Note: the PDK is modified. The flow below ran on IHP SG13G2 with a modified .lib file, in which the cells' delays, pin capacitances and power were randomly rescaled. The results are therefore not those of the original IHP SG13G2. The other PDK files (.lef, .gds, wire RC) are unchanged.

$ cat src/rtl/alu_writeback.sv
// alu_writeback: pairs ALU results with in-order destination tags and writes
// them into an 8-entry register file, with a one-cycle completion pulse.
module alu_writeback #(
    parameter int DATA_W    = 32,
    parameter int TAG_DEPTH = 4
) (
    input  logic              clk,
    input  logic              rst,
    input  logic              issue_valid,
    input  logic [2:0]        issue_dest,
    output logic              issue_ready,
    input  logic              res_valid,
    input  logic [DATA_W-1:0] res_data,
    output logic              res_ready,
    input  logic [2:0]        rd_addr1,
    output logic [DATA_W-1:0] rd_data1,
    input  logic [2:0]        rd_addr2,
    output logic [DATA_W-1:0] rd_data2,
    output logic              wb_done,
    output logic [2:0]        wb_addr,
    output logic              busy,
    output logic              err_orphan
);

    localparam int PTR_W = (TAG_DEPTH > 1) ? $clog2(TAG_DEPTH) : 1;
    localparam int CNT_W = $clog2(TAG_DEPTH + 1);
    localparam logic [CNT_W-1:0] FULL_CNT = CNT_W'(TAG_DEPTH);
    localparam logic [CNT_W-1:0] ONE_CNT  = CNT_W'(1);

    typedef enum logic {
        IDLE    = 1'b0,
        PENDING = 1'b1
    } state_t;

    state_t            state_q, state_d;
    logic [DATA_W-1:0] regs [8];
    logic [2:0]        tags [TAG_DEPTH];
    logic [PTR_W-1:0]  head_q, tail_q;
    logic [CNT_W-1:0]  count_q;
    logic              push, pop;
    logic [2:0]        head_tag;

    // Handshakes: both flags come from registered count only, so a pop
    // never frees a slot for a push in the same cycle and a fresh tag
    // never falls through to a same-cycle result.
    assign issue_ready = (count_q != FULL_CNT);
    assign res_ready   = (count_q != '0);
    assign push        = issue_valid && issue_ready;
    assign pop         = res_valid && res_ready;
    assign head_tag    = tags[head_q];
    assign busy        = (state_q == PENDING);

    // Combinational register-file reads: a write shows up the cycle after.
    assign rd_data1 = regs[rd_addr1];
    assign rd_data2 = regs[rd_addr2];

    // Tag storage; only entries between head and tail are ever read.
    // NOTE: the tag array has no reset because the pointers and count fully
    // qualify it, whereas the register file must read back 0 after reset.
    always_ff @(posedge clk) begin
        if (push) begin
            tags[tail_q] <= issue_dest;
        end
    end

    // Register file write on each accepted result.
    // NOTE: sequential state uses non-blocking assignments so every flop
    // samples values from before the edge regardless of block order.
    always_ff @(posedge clk or posedge rst) begin
        if (rst) begin
            for (int i = 0; i < 8; i++) begin
                regs[i] <= '0;
            end
        end else if (pop) begin
            regs[head_tag] <= res_data;
        end
    end

    // FIFO pointers and occupancy count.
    always_ff @(posedge clk or posedge rst) begin
        if (rst) begin
            head_q  <= '0;
            tail_q  <= '0;
            count_q <= '0;
        end else begin
            if (push) tail_q <= tail_q + PTR_W'(1);
            if (pop)  head_q <= head_q + PTR_W'(1);
            case ({push, pop})
                2'b10:   count_q <= count_q + ONE_CNT;
                2'b01:   count_q <= count_q - ONE_CNT;
                default: count_q <= count_q;
            endcase
        end
    end

    // Completion pulse, last written address and sticky orphan flag.
    always_ff @(posedge clk or posedge rst) begin
        if (rst) begin
            wb_done    <= 1'b0;
            wb_addr    <= '0;
            err_orphan <= 1'b0;
        end else begin
            wb_done <= pop;
            if (pop) wb_addr <= head_tag;
            if (res_valid && !res_ready) err_orphan <= 1'b1;
        end
    end

    // Control state register.
    always_ff @(posedge clk or posedge rst) begin
        if (rst) state_q <= IDLE;
        else     state_q <= state_d;
    end

    // Next-state logic: PENDING whenever at least one tag is outstanding.
    // NOTE: state_d is assigned a default first so no path leaves it
    // unassigned, which would otherwise infer a latch.
    always_comb begin
        state_d = state_q;
        case (state_q)
            IDLE: begin
                if (push && !pop) state_d = PENDING;
            end
            PENDING: begin
                if (pop && !push && count_q == ONE_CNT) state_d = IDLE;
            end
            default: state_d = IDLE;
        endcase
    end

endmodule

$ cat config.mk
export PLATFORM = ihp-sg13g2
export DESIGN_NAME = alu_writeback
export DESIGN_NICKNAME = d
export VERILOG_FILES = /design/src/rtl/alu_writeback.sv
export SDC_FILE = /design/constraint.sdc
export NUM_CORES = 1
export LEC_CHECK = 0
export BUFFER_PORTS_ARGS = -buffer_cell sg13g2_buf_2
export CORE_MARGIN = 20
export CORE_UTILIZATION = 51
export CTS_CLUSTER_SIZE = 8
export DETAILED_ROUTE_END_ITERATION = 8
export LIB_FILES = /design/modified/sg13g2_stdcell_typ_1p20V_25C.lib
export PLACE_DENSITY = 0.78
export SLEW_MARGIN = 20
export SYNTH_ARGS = -nofsm -noshare
export SYNTH_HDL_FRONTEND = slang
export SYNTH_SLANG_ARGS = --single-unit
$ cat constraint.sdc
create_clock -name clk -period 6.14 [get_ports clk]
set_clock_uncertainty 0.2 [all_clocks]
set_input_delay 0.307 -clock clk [delete_from_list [all_inputs] [get_ports clk]]
set_output_delay 0.307 -clock clk [all_outputs]
set_load 0.01 [all_outputs]
$ cat ihp-sg13g2_excerpts/config.mk
# Excerpt of ihp-sg13g2/config.mk
# A value set with ?= is a default, which the design's own settings replace.
export DONT_USE_CELLS += \
sg13g2_lgcp_1 \
sg13g2_sighold \
sg13g2_slgcp_1 \
sg13g2_dfrbp_2
export IO_PLACER_V ?= Metal2
export IO_PLACER_H ?= Metal3
export CORE_MARGIN ?= 17.5
export PLACE_DENSITY ?= 0.65
export MIN_ROUTING_LAYER    ?= Metal2
export MAX_ROUTING_LAYER    ?= Metal5
$ cat ihp-sg13g2_excerpts/tech.lef
# Excerpt of ihp-sg13g2/lef/sg13g2_tech.lef
LAYER Metal2
  TYPE ROUTING ;
  DIRECTION VERTICAL ;
  PITCH 0.48 ;
  WIDTH 0.20 ;
END Metal2
LAYER Metal3
  TYPE ROUTING ;
  DIRECTION HORIZONTAL ;
  PITCH 0.42 ;
  WIDTH 0.20 ;
END Metal3
LAYER Metal4
  TYPE ROUTING ;
  DIRECTION VERTICAL ;
  PITCH 0.48 ;
  WIDTH 0.20 ;
END Metal4
LAYER Metal5
  TYPE ROUTING ;
  DIRECTION HORIZONTAL ;
  PITCH 0.42 ;
  WIDTH 0.20 ;
END Metal5
# Excerpt of ihp-sg13g2/lef/sg13g2_stdcell.lef
SITE CoreSite
  CLASS CORE ;
  SIZE 0.48 BY 3.78 ;
END CoreSite
$ cat ihp-sg13g2_excerpts/setRC.tcl
# Excerpt of ihp-sg13g2/setRC.tcl
# kohm/um and pF/um, for estimates until the routed wires are extracted.
set_layer_rc -layer Metal2 -resistance 2.53519E-03 -capacitance 1.69121E-04
set_layer_rc -layer Metal3 -resistance 1.54329E-03 -capacitance 1.82832E-04
set_layer_rc -layer Metal4 -resistance 6.31424E-04 -capacitance 1.66454E-04
set_layer_rc -layer Metal5 -resistance 6.84051E-04 -capacitance 8.57431E-05
set_wire_rc -signal -resistance 2.07259E-03 -capacitance 1.73072E-04
set_wire_rc -clock -resistance 2.48603E-03 -capacitance 1.44812E-04
$ cat ihp-sg13g2_excerpts/modified/cells.lib
/* modified .lib: these are not the original PDK's values */
/* An excerpt, not the whole library; the values are the modified ones that the flow read. Cells:
   for some kinds of gate, the type with the most total area after synthesis (run 1). It also covers
   part of the worst setup path after layout (run 1). Some of that path's arcs have their delay
   table, with only the index points near the path's slews and loads. Where several tables fit an
   arc's edges, the slowest sets its delay; tables that set no delay on this path are left out. The
   other tables are samples, cut to their first index points. Everything else is left out. */
/* /design/modified/sg13g2_stdcell_typ_1p20V_25C.lib (modified) */
library (sg13g2_stdcell_typ_1p20V_25C) {
  delay_model : table_lookup;
  capacitive_load_unit (1,pf);
  leakage_power_unit : "1pW";
  time_unit : "1ns";
  voltage_unit : "1V";
  input_threshold_pct_fall : 50;
  input_threshold_pct_rise : 50;
  nom_voltage : 1.2;
  output_threshold_pct_fall : 50;
  output_threshold_pct_rise : 50;
  slew_lower_threshold_pct_fall : 20;
  slew_lower_threshold_pct_rise : 20;
  slew_upper_threshold_pct_fall : 80;
  slew_upper_threshold_pct_rise : 80;
  power_lut_template (POWER_7x7ds1) {
    variable_1 : input_transition_time;
    variable_2 : total_output_net_capacitance;
  }
  lu_table_template (TIMING_DELAY_7x7ds1) {
    variable_1 : input_net_transition;
    variable_2 : total_output_net_capacitance;
  }
  power_lut_template (passive_POWER_7x1ds1) {
    variable_1 : input_transition_time;
  }
  cell (sg13g2_a21oi_1) {
    area : 9.072;
    cell_leakage_power : 96.1607;
    pin (Y) {
      direction : "output";
      function : "!((A1*A2)+B1)";
      timing () {
        related_pin : "A1";
        timing_sense : negative_unate;
        timing_type : combinational;
        cell_rise (TIMING_DELAY_7x7ds1) {
          index_1 ("0.0186, 0.0966");
          index_2 ("0.001, 0.0234");
          values ( \
            "0.0670816, 0.255545", \
            "0.103886, 0.301962" \
          );
        }
      }
    }
    pin (A1) {
      direction : "input";
      capacitance : 0.00232072;
      rise_capacitance : 0.00229916;
      fall_capacitance : 0.00234228;
    }
    pin (A2) {
      direction : "input";
      capacitance : 0.00234811;
      rise_capacitance : 0.00238378;
      fall_capacitance : 0.00231243;
    }
    pin (B1) {
      direction : "input";
      capacitance : 0.00221628;
      rise_capacitance : 0.00227058;
      fall_capacitance : 0.002162;
    }
  }
  cell (sg13g2_and3_1) {
    area : 12.7008;
    cell_leakage_power : 71.8644;
    pin (X) {
      direction : "output";
      function : "(A*B*C)";
      timing () {
        related_pin : "A";
        timing_sense : positive_unate;
        timing_type : combinational;
        cell_rise (TIMING_DELAY_7x7ds1) {
          index_1 ("0.0186, 0.0966, 0.174");
          index_2 ("0.001, 0.0234");
          values ( \
            "0.121366, 0.223436", \
            "0.164295, 0.267054", \
            "0.195546, 0.300378" \
          );
        }
      }
    }
    pin (A) {
      direction : "input";
      capacitance : 0.00271322;
      rise_capacitance : 0.0027056;
      fall_capacitance : 0.00272083;
    }
    pin (B) {
      direction : "input";
      capacitance : 0.00269042;
      rise_capacitance : 0.00273549;
      fall_capacitance : 0.00264535;
    }
    pin (C) {
      direction : "input";
      capacitance : 0.00269905;
      rise_capacitance : 0.00275697;
      fall_capacitance : 0.00264113;
    }
  }
  cell (sg13g2_buf_1) {
    area : 7.2576;
    pin (X) {
      direction : "output";
      function : "A";
      timing () {
        related_pin : "A";
        timing_sense : positive_unate;
        timing_type : combinational;
        cell_rise (TIMING_DELAY_7x7ds1) {
          index_1 ("0.3294, 0.6408, 1.263");
          index_2 ("0.0234, 0.039, 0.0648, 0.108");
          values ( \
            "0.235137, 0.285576, 0.368645, 0.507882", \
            "0.288849, 0.338856, 0.421819, 0.560539", \
            "0.3656, 0.415515, 0.497816, 0.636724" \
          );
        }
      }
    }
    pin (A) {
      direction : "input";
      capacitance : 0.00181071;
      rise_capacitance : 0.00183418;
      fall_capacitance : 0.00178724;
    }
  }
  cell (sg13g2_buf_16) {
    area : 45.36;
    cell_leakage_power : 983.627;
    pin (X) {
      direction : "output";
      function : "A";
      internal_power () {
        related_pin : "A";
        rise_power (POWER_7x7ds1) {
          index_1 ("0.0186, 0.0966, 0.174");
          index_2 ("0.001, 0.3744");
          values ( \
            "0.044681, 0.0497225", \
            "0.0439784, 0.0474776", \
            "0.0446941, 0.0467108" \
          );
        }
      }
    }
    pin (A) {
      direction : "input";
      capacitance : 0.0136399;
      rise_capacitance : 0.0138686;
      fall_capacitance : 0.0134112;
    }
  }
  cell (sg13g2_dfrbpq_1) {
    area : 48.9888;
    cell_leakage_power : 265.468;
    pin (Q) {
      direction : "output";
      function : "IQ";
      timing () {
        related_pin : "CLK";
        timing_sense : non_unate;
        timing_type : rising_edge;
        cell_rise (TIMING_DELAY_7x7ds1) {
          index_1 ("0.0186, 0.0966");
          index_2 ("0.0234, 0.039");
          values ( \
            "0.321256, 0.384064", \
            "0.376568, 0.439544" \
          );
        }
      }
    }
    pin (CLK) {
      direction : "input";
      capacitance : 0.00227114;
      rise_capacitance : 0.00243487;
      fall_capacitance : 0.00208012;
      internal_power () {
        rise_power (passive_POWER_7x1ds1) {
          index_1 ("0.0186, 0.0966, 0.174");
          values ( \
            "0.00762229, 0.00735574, 0.00737396" \
          );
        }
      }
    }
    pin (D) {
      direction : "input";
      capacitance : 0.00116409;
      rise_capacitance : 0.00115581;
      fall_capacitance : 0.00117237;
    }
    pin (RESET_B) {
      direction : "input";
      capacitance : 0.00417106;
      rise_capacitance : 0.0041792;
      fall_capacitance : 0.00416427;
    }
    ff (IQ,IQN) {
      clear : "RESET_B'";
      clocked_on : "CLK";
      next_state : "D";
    }
  }
  cell (sg13g2_inv_1) {
    area : 5.4432;
    cell_leakage_power : 50.4026;
    pin (Y) {
      direction : "output";
      function : "!(A)";
      timing () {
        related_pin : "A";
        timing_sense : negative_unate;
        timing_type : combinational;
        cell_rise (TIMING_DELAY_7x7ds1) {
          index_1 ("0.0186, 0.0966, 0.174");
          index_2 ("0.001, 0.0234");
          values ( \
            "0.0224155, 0.0925376", \
            "0.0434184, 0.138843", \
            "0.0539106, 0.175523" \
          );
        }
      }
    }
    pin (A) {
      direction : "input";
      capacitance : 0.00272408;
      rise_capacitance : 0.00277324;
      fall_capacitance : 0.00267492;
    }
  }
  cell (sg13g2_mux2_1) {
    area : 18.144;
    cell_leakage_power : 209.388;
    pin (X) {
      direction : "output";
      function : "(!S*A0)+(S*A1)";
      timing () {
        related_pin : "S";
        timing_sense : negative_unate;
        timing_type : combinational;
        when : "(A0 * !A1)";
        cell_fall (TIMING_DELAY_7x7ds1) {
          index_1 ("0.0966, 0.174, 0.3294, 0.6408");
          index_2 ("0.001, 0.0234");
          values ( \
            "0.177152, 0.245137", \
            "0.199064, 0.266928", \
            "0.230495, 0.298456", \
            "0.27647, 0.344455" \
          );
        }
      }
      internal_power () {
        related_pin : "S";
        rise_power (POWER_7x7ds1) {
          index_1 ("0.0186, 0.0966, 0.174");
          index_2 ("0.001, 0.0234, 0.039");
          values ( \
            "0.00889523, 0.00926822, 0.00929517", \
            "0.00880572, 0.0091598, 0.00921703", \
            "0.00877515, 0.00905984, 0.0091202" \
          );
        }
      }
    }
    pin (A0) {
      direction : "input";
      capacitance : 0.00275274;
      rise_capacitance : 0.00279478;
      fall_capacitance : 0.0027107;
    }
    pin (A1) {
      direction : "input";
      capacitance : 0.00285576;
      rise_capacitance : 0.00289763;
      fall_capacitance : 0.0028139;
    }
    pin (S) {
      direction : "input";
      capacitance : 0.00499981;
      rise_capacitance : 0.00504562;
      fall_capacitance : 0.00495399;
    }
  }
  cell (sg13g2_nand2b_1) {
    area : 9.072;
    cell_leakage_power : 69.4537;
    pin (Y) {
      direction : "output";
      function : "!(!A_N*B)";
    }
    pin (A_N) {
      direction : "input";
      capacitance : 0.00168163;
      rise_capacitance : 0.00170407;
      fall_capacitance : 0.0016592;
    }
    pin (B) {
      direction : "input";
      capacitance : 0.00226903;
      rise_capacitance : 0.00235778;
      fall_capacitance : 0.00218028;
    }
  }
  cell (sg13g2_nand3_1) {
    area : 9.072;
    pin (Y) {
      direction : "output";
      function : "!(A*B*C)";
      timing () {
        related_pin : "B";
        timing_sense : negative_unate;
        timing_type : combinational;
        cell_fall (TIMING_DELAY_7x7ds1) {
          index_1 ("0.0966, 0.174");
          index_2 ("0.001, 0.0234");
          values ( \
            "0.120537, 0.339059", \
            "0.146584, 0.387009" \
          );
        }
      }
    }
    pin (A) {
      direction : "input";
      capacitance : 0.00215983;
      rise_capacitance : 0.0021868;
      fall_capacitance : 0.00213285;
    }
    pin (B) {
      direction : "input";
      capacitance : 0.00225712;
      rise_capacitance : 0.00233618;
      fall_capacitance : 0.00217805;
    }
    pin (C) {
      direction : "input";
      capacitance : 0.00223438;
      rise_capacitance : 0.00232519;
      fall_capacitance : 0.00214357;
    }
  }
  cell (sg13g2_nor2_1) {
    area : 7.2576;
    cell_leakage_power : 76.2896;
    pin (Y) {
      direction : "output";
      function : "!(A+B)";
      timing () {
        related_pin : "A";
        timing_sense : negative_unate;
        timing_type : combinational;
        cell_rise (TIMING_DELAY_7x7ds1) {
          index_1 ("0.174, 0.3294, 0.6408");
          index_2 ("0.0648, 0.108");
          values ( \
            "0.711672, 1.08728", \
            "0.798595, 1.17536", \
            "0.960306, 1.35187" \
          );
        }
      }
    }
    pin (A) {
      direction : "input";
      capacitance : 0.00297987;
      rise_capacitance : 0.00295194;
      fall_capacitance : 0.0030078;
    }
    pin (B) {
      direction : "input";
      capacitance : 0.00286068;
      rise_capacitance : 0.00293291;
      fall_capacitance : 0.00278843;
    }
  }
  cell (sg13g2_o21ai_1) {
    area : 9.072;
    cell_leakage_power : 70.9184;
    pin (Y) {
      direction : "output";
      function : "!((A1+A2)*B1)";
      timing () {
        related_pin : "A1";
        timing_sense : negative_unate;
        timing_type : combinational;
        cell_rise (TIMING_DELAY_7x7ds1) {
          index_1 ("0.0186, 0.0966, 0.174");
          index_2 ("0.001, 0.0234");
          values ( \
            "0.0728572, 0.243753", \
            "0.10393, 0.279075", \
            "0.124134, 0.309304" \
          );
        }
      }
    }
    pin (A1) {
      direction : "input";
      capacitance : 0.00320297;
      rise_capacitance : 0.00329097;
      fall_capacitance : 0.00311497;
    }
    pin (A2) {
      direction : "input";
      capacitance : 0.00317357;
      rise_capacitance : 0.00335116;
      fall_capacitance : 0.00299598;
    }
    pin (B1) {
      direction : "input";
      capacitance : 0.00304915;
      rise_capacitance : 0.00313464;
      fall_capacitance : 0.00296366;
    }
  }
  cell (sg13g2_or3_1) {
    area : 12.7008;
    cell_leakage_power : 65.8384;
    pin (X) {
      direction : "output";
      function : "(A+B+C)";
      timing () {
        related_pin : "A";
        timing_sense : positive_unate;
        timing_type : combinational;
        cell_rise (TIMING_DELAY_7x7ds1) {
          index_1 ("0.174, 0.3294, 0.6408");
          index_2 ("0.001, 0.0234");
          values ( \
            "0.227839, 0.346046", \
            "0.297619, 0.420224", \
            "0.396328, 0.530273" \
          );
        }
      }
    }
    pin (A) {
      direction : "input";
      capacitance : 0.00272394;
      rise_capacitance : 0.00273505;
      fall_capacitance : 0.00271284;
    }
    pin (B) {
      direction : "input";
      capacitance : 0.00265401;
      rise_capacitance : 0.0026926;
      fall_capacitance : 0.00261542;
    }
    pin (C) {
      direction : "input";
      capacitance : 0.00252323;
      rise_capacitance : 0.00262436;
      fall_capacitance : 0.00242212;
    }
  }
  cell (sg13g2_tiehi) {
    area : 7.2576;
    cell_leakage_power : 56.9048;
    pin (L_HI) {
      direction : "output";
      function : "1";
    }
  }
  cell (sg13g2_xnor2_1) {
    area : 14.5152;
    cell_leakage_power : 140.232;
    pin (Y) {
      direction : "output";
      function : "!(A^B)";
      timing () {
        related_pin : "A";
        timing_sense : non_unate;
        timing_type : combinational;
        cell_rise (TIMING_DELAY_7x7ds1) {
          index_1 ("0.0186, 0.0966");
          index_2 ("0.001, 0.0234, 0.039");
          values ( \
            "0.0739787, 0.253524, 0.375832", \
            "0.111435, 0.297273, 0.420075" \
          );
        }
      }
    }
    pin (A) {
      direction : "input";
      capacitance : 0.00500339;
      rise_capacitance : 0.00503293;
      fall_capacitance : 0.00497385;
    }
    pin (B) {
      direction : "input";
      capacitance : 0.0045286;
      rise_capacitance : 0.00454755;
      fall_capacitance : 0.00450964;
    }
  }
}
The following results are with the modified .lib, not the original.
* The excerpt's cells in the synthesized netlist (run 1)
** Instances and area
- dfrbpq_1 :: count 281, total area 13765.9 um2
- mux2_1 :: count 332, total area 6023.8 um2
- buf_16 :: count 20, total area 907.2 um2
- buf_1 :: count 65, total area 471.7 um2
- xnor2_1 :: count 4, total area 58.1 um2
- inv_1 :: count 10, total area 54.4 um2
- nand2b_1 :: count 6, total area 54.4 um2
- o21ai_1 :: count 6, total area 54.4 um2
- nor2_1 :: count 7, total area 50.8 um2
- a21oi_1 :: count 3, total area 27.2 um2
- nand3_1 :: count 3, total area 27.2 um2
- and3_1 :: count 2, total area 25.4 um2
- or3_1 :: count 1, total area 12.7 um2
- tiehi :: count 1, total area 7.3 um2
- types not in the excerpt (15) :: count 182, total area 5755.2 um2
- total :: count 923, total area 27295.8 um2

* Cell delays on the worst setup path of the routed design (run 1)
Loads are pin plus wire capacitance. Wire resistance can move a delay away from a plain table lookup.
** Start of the path
- Path kind :: flip-flop to flip-flop
- Clock arrival at the launching flip-flop :: 0.3375 ns
** Arc by arc
- dfrbpq_1 :: timing arc CLK to Q, transitions rise to rise, input wire delay 0.0000 ns, input transition 0.0277 ns, fanout 6, load capacitance 0.0286 pF, arc delay 0.3482 ns
- or3_1 :: timing arc A to X, transitions rise to rise, input wire delay 0.0003 ns, input transition 0.1761 ns, fanout 5, load capacitance 0.0190 pF, arc delay 0.3237 ns
- nand3_1 :: timing arc B to Y, transitions rise to fall, input wire delay 0.0002 ns, input transition 0.1494 ns, fanout 5, load capacitance 0.0206 pF, arc delay 0.3425 ns
- nor2_1 :: timing arc A to Y, transitions fall to rise, input wire delay 0.0003 ns, input transition 0.3005 ns, fanout 8, load capacitance 0.0744 pF, arc delay 0.8651 ns
- buf_1 :: timing arc A to X, transitions rise to rise, input wire delay 0.0012 ns, input transition 0.9365 ns, fanout 8, load capacitance 0.0718 pF, arc delay 0.4796 ns
- buf_1 :: timing arc A to X, transitions rise to rise, input wire delay 0.0013 ns, input transition 0.3457 ns, fanout 6, load capacitance 0.0444 pF, arc delay 0.3050 ns
- mux2_1 :: timing arc S to X, transitions rise to fall, input wire delay 0.0013 ns, input transition 0.2165 ns, fanout 1, load capacitance 0.0059 pF, arc delay 0.2225 ns
** At the end point
- Arrival time :: 3.2288 ns
- Data required time :: 6.1011 ns
- Setup slack :: 2.8723 ns

The following results are with the modified .lib, not the original.
==> qor.txt, run 1 <==
Max-slew violations = 0
Max-fanout violation count = 0
Final Setup Violations = 0
Lkg Pwr = 1.53 uW
Hold Path Stages = 2
Xor/xnor share of the synthesized area = 0.00266
CTS clk-pin slew, worst paths = 0.03 ns
Register bit total from synthesis = 281
Setup TNS = 0 ns
Worst EP arrival = 3.23 ns
Drt via density = 7.39
Startpoint Class = flip-flop
Most common cell on crit path = buf_1
Fraction of layout cells with a size suffix above 1 = 0.155
Vias in the first global route = 9067
Metal4 wire length = 351 um
Worst-Margin Slew = 0.936 ns
Final #Nets = 1153
Simple-Gate Fraction of Synth Area = 0.0108
HP Class = input port to flip-flop
Die Wd = 271 um
Wl on Metal2 = 25700 um
Mapped Avg Cell Area = 29.6 um^2
GRT overflow = 0
Setup CP Type = flip-flop to flip-flop
Ys Warns = 1
Metal3 routed WL = 21600 um
DP HPWL = 35600 um
Area of the die = 73600 um^2
Root Driver = buf_8
Sinks on Clock Net = 281
Tmin final = 3.27 ns
Num rows = 60
Critical Path RT = 6.10 ns
Sequential area share after synthesis = 0.504
Placer Congestion = 0.500
Later-pin clock latency in the skew report = 0.34 ns
Post-CTS Setup Bufs = 0
CTS tree = built
Antenna viol nets, final = 0
Ant. Diodes = 0
Max_slew headroom = 0.627
Crit-path slowest cell = nor2_1
CTS Buf Count = 45
Final WL = 47700 um
Reg2reg path depth = 6
Synth Instances = 923
Complex-gate fraction of the synthesized area = 0.00392
Port buffer count = 116
Largest net degree at the start of global routing = 9
Vias = 8214
Fin crit share = 0.532
Synth-to-Final Area Change = 8.20%
Worst-path cell chain = or3_1 > nand3_1 > nor2_1 > buf_1 > buf_1 > mux2_1
Deepest level of the CTS H-tree = 3
I/O pins = 117
Setup crit end kind = flip-flop
Core ar. = 52400 um^2
Final Util = 0.564
Post-synthesis mux area share = 0.405
P per Cell Area = 208 nW/um^2
Max-cap violations = 0
Fin. Hold Viols = 0
Routed len/inst = 42.9 um
Initial antenna violation count = 0
Mapped cell area = 27300 um^2
Initial Util = 0.521
Peak fanout along the critical path = 8
Longest Clk Path Bufs = 3
Outcome = finished clean
Die height = 271 um
Gr usage total = 0.0842
# Taps = 0
Largest family of logic cells by synthesized area = multiplexers
First-pass GRT wire length = 71700 um
Drt initial violations = 365
Crit-path max cell delay = 0.87 ns
DRC violations left = 0
Pre-antenna DRT Iters = 4
RSZ-0062 raised after global routing = no
Netlist cell types = 29
Max Clock Freq = 0.306 GHz
Max VDD drop = 7350 uV
cell usage in the layout (no fill, tap or decap), types with 2 or more instances in the layout:
cell	count
mux2_2	2
xnor2_1	4
mux4_1	131
nor2_2	2
buf_8	9
and2_1	2
dfrbpq_1	281
o21ai_1	6
buf_2	117
tiehi	12
buf_16	41
a21oi_1	3
nand2_1	3
nand3_1	3
nor2_1	7
inv_1	10
nand3b_1	2
and3_1	2
mux2_1	332
buf_1	126
nand2b_1	6
nor3_1	2
dlygate4sd3_1	3
final timing paths:
kind / start / end / slack [ns]
hold reg to reg: tags[0][2]$_DFFE_PP_ / tags[0][2]$_DFFE_PP_ / 0.22
max in group asynchronous: rst / regs[147]$_DFFE_PP0P_ / 3.82
hold / removal: res_data[24] / regs[24]$_DFFE_PP0P_ / 0.06
setup / recovery: count_q[2]$_DFFE_PP0P_ / regs[81]$_DFFE_PP0P_ / 2.87
setup reg to reg: count_q[2]$_DFFE_PP0P_ / regs[81]$_DFFE_PP0P_ / 2.87
min in group asynchronous: rst / count_q[0]$_DFFE_PP0P_ / 0.24
cell families after synthesis:
family          Yosys count
mux                     465
compound gates           11
buf+inv                 128
flops                   281
xor+xnor                  5
other cells               1
simple gates             32
through the flow:
| step | cell area, um^2 | power, uW | hold WS [ns] | cells | setup WS [ns] |
|---|---|---|---|---|---|
| after floorplan | 27400 | 4620 | 0.193 | 934 | 0.964 |
| after global placement | 27400 | 4950 | 0.204 | 1058 | 3.05 |
| after detailed placement | 27400 | 5020 | 0.214 | 1058 | 2.91 |
| after CTS | 29500 | 6160 | 0.000813 | 1111 | 2.90 |
| after global routing | 29500 | 6430 | 0.0269 | 1112 | 2.60 |
| final | 29500 | 6130 | 0.0586 | 1112 | 2.87 |
final cells by class:
| type | count | area, um^2 |
|---|---|---|
| fill | 2493 | 22800 |
| sequential | 281 | 13800 |
| multi-input combinational | 513 | 11500 |
| clock buffer | 51 | 2080 |
| timing repair buffer | 245 | 2020 |
| tie | 12 | 87.1 |
| inverter | 10 | 54.4 |
state kept, by name, summed over array words and instances, names as in the netlist:
signal      count
busy            1
tail_q          2
err_orphan      1
wb_addr         3
tags           12
wb_done         1
regs          256
count_q         3
head_q          2
where the power goes:
part	internal [uW]	switching, uW	total, uW
logic	1250	706	1960
clock network	655	473	1130
registers	2590	449	3040
total	4500	1630	6130
critical path: cells and delay by family, from the launching register on:
family	cells	cell delay [ns]
buffers and inverters	2	0.79
and+or+nand+nor	3	1.53
muxes	1	0.22
DFF	1	0.35
Yosys cell counts:
cell / instances / area share
nand3b_1: 2 / 0.00093
o21ai_1: 6 / 0.0020
and3_1: 2 / 0.00093
mux4_1: 131 / 0.18
or2_1: 1 / 0.00033
mux2_1: 332 / 0.22
buf_1: 65 / 0.017
nand2_1: 3 / 0.00080
inv_1: 10 / 0.0020
buf_4: 5 / 0.0027
and2_1: 2 / 0.00066
buf_16: 20 / 0.033
nand2b_1: 6 / 0.0020
buf_8: 16 / 0.014
a21oi_1: 3 / 0.0010
nor2_2: 2 / 0.00080
a22oi_1: 1 / 0.00040
xor2_1: 1 / 0.00053
nor3_1: 2 / 0.00066
tiehi: 1 / 0.00027
nor2_1: 7 / 0.0019
nand3_1: 3 / 0.0010
buf_2: 12 / 0.0040
a21oi_2: 1 / 0.00053
xnor2_1: 4 / 0.0021
or3_1: 1 / 0.00047
mux2_2: 2 / 0.0015
nand4_1: 1 / 0.00040
dfrbpq_1: 281 / 0.50
routing by layer:
layer	part of all wire	vias up	global-route usage
Metal3	0.45	60	0.137
Metal5	0	-	0
Metal2	0.54	3950	0.207
Metal4	0.0074	0	0
Metal1	-	4204	-
what timing repair did:
| action | CTS | global route |
|---|---|---|
| resized for setup | 0 | 0 |
| endpoints found under the hold margin | 5 | 4 |
| hold buffers | 2 | 1 |
No activity file was read; power rests on OpenSTA's default activity.
==> run 2, diff against run 1 <==
PLACE_DENSITY = 0.81   (was 0.78)
clock period = 2.7 ns   (was 6.14 ns; I/O delays follow)
The following results are with the modified .lib, not the original.
==> qor.txt, run 2 (same netlist as run 1, synthesis figures left out) <==
Max_slew headroom = 0.786 (was 0.627)
Wl on Metal2 = 26900 um (was 25700 um)
Drt via density = 7.38 (was 7.39)
Vias = 8624 (was 8214)
GRT overflow = 0 (unchanged)
Tmin final = 2.55 ns (was 3.27 ns)
Drt initial violations = 342 (was 365)
Final Setup Violations = 0 (unchanged)
Cells after DPL = 1078 (was 1058)
Lkg Pwr = 1.50 uW (was 1.53 uW)
Max reg flops = 256 (unchanged)
Ant. Diodes = 0 (unchanged)
Cts repair resizes = 0 (unchanged)
DRC violations left = 0 (unchanged)
Area of the die = 73600 um^2 (unchanged)
Deepest level of the CTS H-tree = 3 (unchanged)
Startpoint Class = flip-flop (unchanged)
Routed len/inst = 42.5 um (was 42.9 um)
Fin. Hold Viols = 0 (unchanged)
Critical Path RT = 2.67 ns (was 6.10 ns)
Num rows = 60 (unchanged)
Final WL = 49600 um (was 47700 um)
CTS clk-pin slew, worst paths = 0.03 ns (about the same)
Pre-antenna DRT Iters = 4 (unchanged)
Antenna viol nets, final = 0 (unchanged)
CTS tree = built (unchanged)
Max-fanout violation count = 0 (unchanged)
P per Cell Area = 462 nW/um^2 (was 208 nW/um^2)
Final #Nets = 1209 (was 1153)
Pwr Total = 14000 uW (was 6130 uW)
Top Registers = regs: 256 flops, tags: 12 flops (unchanged)
Number of fill cells in the layout = 2414 (was 2493)
Vias in the first global route = 9633 (was 9067)
Setup TNS = 0 ns (unchanged)
Port buffer count = 116 (unchanged)
Later-pin clock latency in the skew report = 0.34 ns (about the same)
Max Clock Freq = 0.391 GHz (was 0.306 GHz)
HP Class = flip-flop to flip-flop (was input port to flip-flop)
Fin crit share = 0.946 (was 0.532)
Initial antenna violation count = 0 (unchanged)
Die Wd = 271 um (unchanged)
Outcome = finished clean (unchanged)
Max-slew violations = 0 (unchanged)
# Taps = 0 (unchanged)
Peak fanout along the critical path = 7 (was 8)
Die height = 271 um (unchanged)
Metal3 routed WL = 22400 um (was 21600 um)
Max-cap violations = 0 (unchanged)
Post-CTS Setup Bufs = 0 (unchanged)
Initial Util = 0.521 (unchanged)
Placer Congestion = 0.505 (was 0.500)
Core ar. = 52400 um^2 (unchanged)
DP HPWL = 36100 um (was 35600 um)
Worst EP arrival = 2.52 ns (was 3.23 ns)
Worst-Margin Slew = 0.537 ns (was 0.936 ns)
Longest Clk Path Bufs = 3 (unchanged)
CTS Buf Count = 45 (unchanged)
Largest net degree at the start of global routing = 9 (unchanged)
Most common cell after layout, fill and taps aside = mux2_1 (unchanged)
Final std cells w/o fill = 1168 (was 1112)
First-pass GRT wire length = 75100 um (was 71700 um)
Hold_ws = 0.202 ns (was 0.0586 ns)
RSZ-0062 raised after global routing = no (unchanged)
Root Driver = buf_8 (unchanged)
I/O pins = 117 (unchanged)
Hold_buf cts = 39 (was 2)
Setup crit end kind = flip-flop (unchanged)
Largest Register = regs (unchanged)
Sinks on Clock Net = 281 (unchanged)
Max VDD drop = 4290 uV (was 7350 uV)
Setup CP Type = flip-flop to flip-flop (unchanged)
Synth-to-Final Area Change = 11.0% (was 8.20%)
Fraction of layout cells with a size suffix above 1 = 0.163 (was 0.155)
Most frequent cells in the layout = 332 x mux2_1, 281 x dfrbpq_1, 134 x buf_2, 131 x mux4_1, 129 x buf_1 (was 332 x mux2_1, 281 x dfrbpq_1, 131 x mux4_1, 126 x buf_1, 117 x buf_2)
Gr usage total = 0.0878 (was 0.0842)
Metal4 wire length = 317 um (was 351 um)
## run 2: cell types whose count changed in the layout (fill, tap and decap cells not counted)
cell	change
inv_4	+1
inv_1	-1
buf_1	+3
dlygate4sd3_1	+36
buf_2	+17
## run 2: stage by stage
| stage | area [um^2] | utilization | worst slack (ns) |
|---|---|---|---|
| after global placement | 27600 | 0.527 | 0.231 |
| final | 30300 | 0.579 | 0.146 |
| after floorplan | 27400 | - | 0.915 |
| after CTS | 30300 | 0.579 | 0.141 |
| after detailed placement | 27600 | 0.527 | 0.166 |
| after global routing | 30300 | 0.579 | 0.0250 |
## run 2: layout make-up
class,instances,area [um^2],share of cell area
clock buffers,51,2080,0.0687
multi-input cells,513,11500,0.380
inverters,10,59.9,0.00198
flip-flops and latches,281,13800,0.454
tie cells,12,87.1,0.00287
repair buffers,301,2780,0.0917
## run 2: report_power, final
group          switching, uW  internal (uW)
Clock                   1090           1490
Combinational           1640           2870
Sequential              1010           5890
## run 2: path summary, 6_finish.rpt
| check | slack, ns | cells past startpoint | startpoint | to |
|---|---|---|---|---|
| max | 0.15 | 5 | count_q[0]$_DFFE_PP0P_ | regs[218]$_DFFE_PP0P_ |
| min | 0.20 | 2 | err_orphan$_DFFE_PP0P_ | err_orphan$_DFFE_PP0P_ |
| max reg2reg | 0.15 | 5 | count_q[0]$_DFFE_PP0P_ | regs[218]$_DFFE_PP0P_ |
| min reg2reg | 0.20 | 2 | err_orphan$_DFFE_PP0P_ | err_orphan$_DFFE_PP0P_ |
| max in group asynchronous | 0.97 | 7 | rst | regs[85]$_DFFE_PP0P_ |
| min in group asynchronous | 0.34 | 3 | rst | regs[64]$_DFFE_PP0P_ |
## run 2: critical path, cell delays in order, from the launching register on
cell	delay (ns)
dfrbpq_1	0.35
or3_1	0.32
nand3_1	0.37
nand2b_1	0.60
buf_1	0.35
mux2_1	0.19
## run 2: metal layers
layer / part of all wire / track usage
Metal2: 0.54 / 0.216
Metal3: 0.45 / 0.143
Metal4: 0.0064 / 0
Metal5: 0.00022 / 0
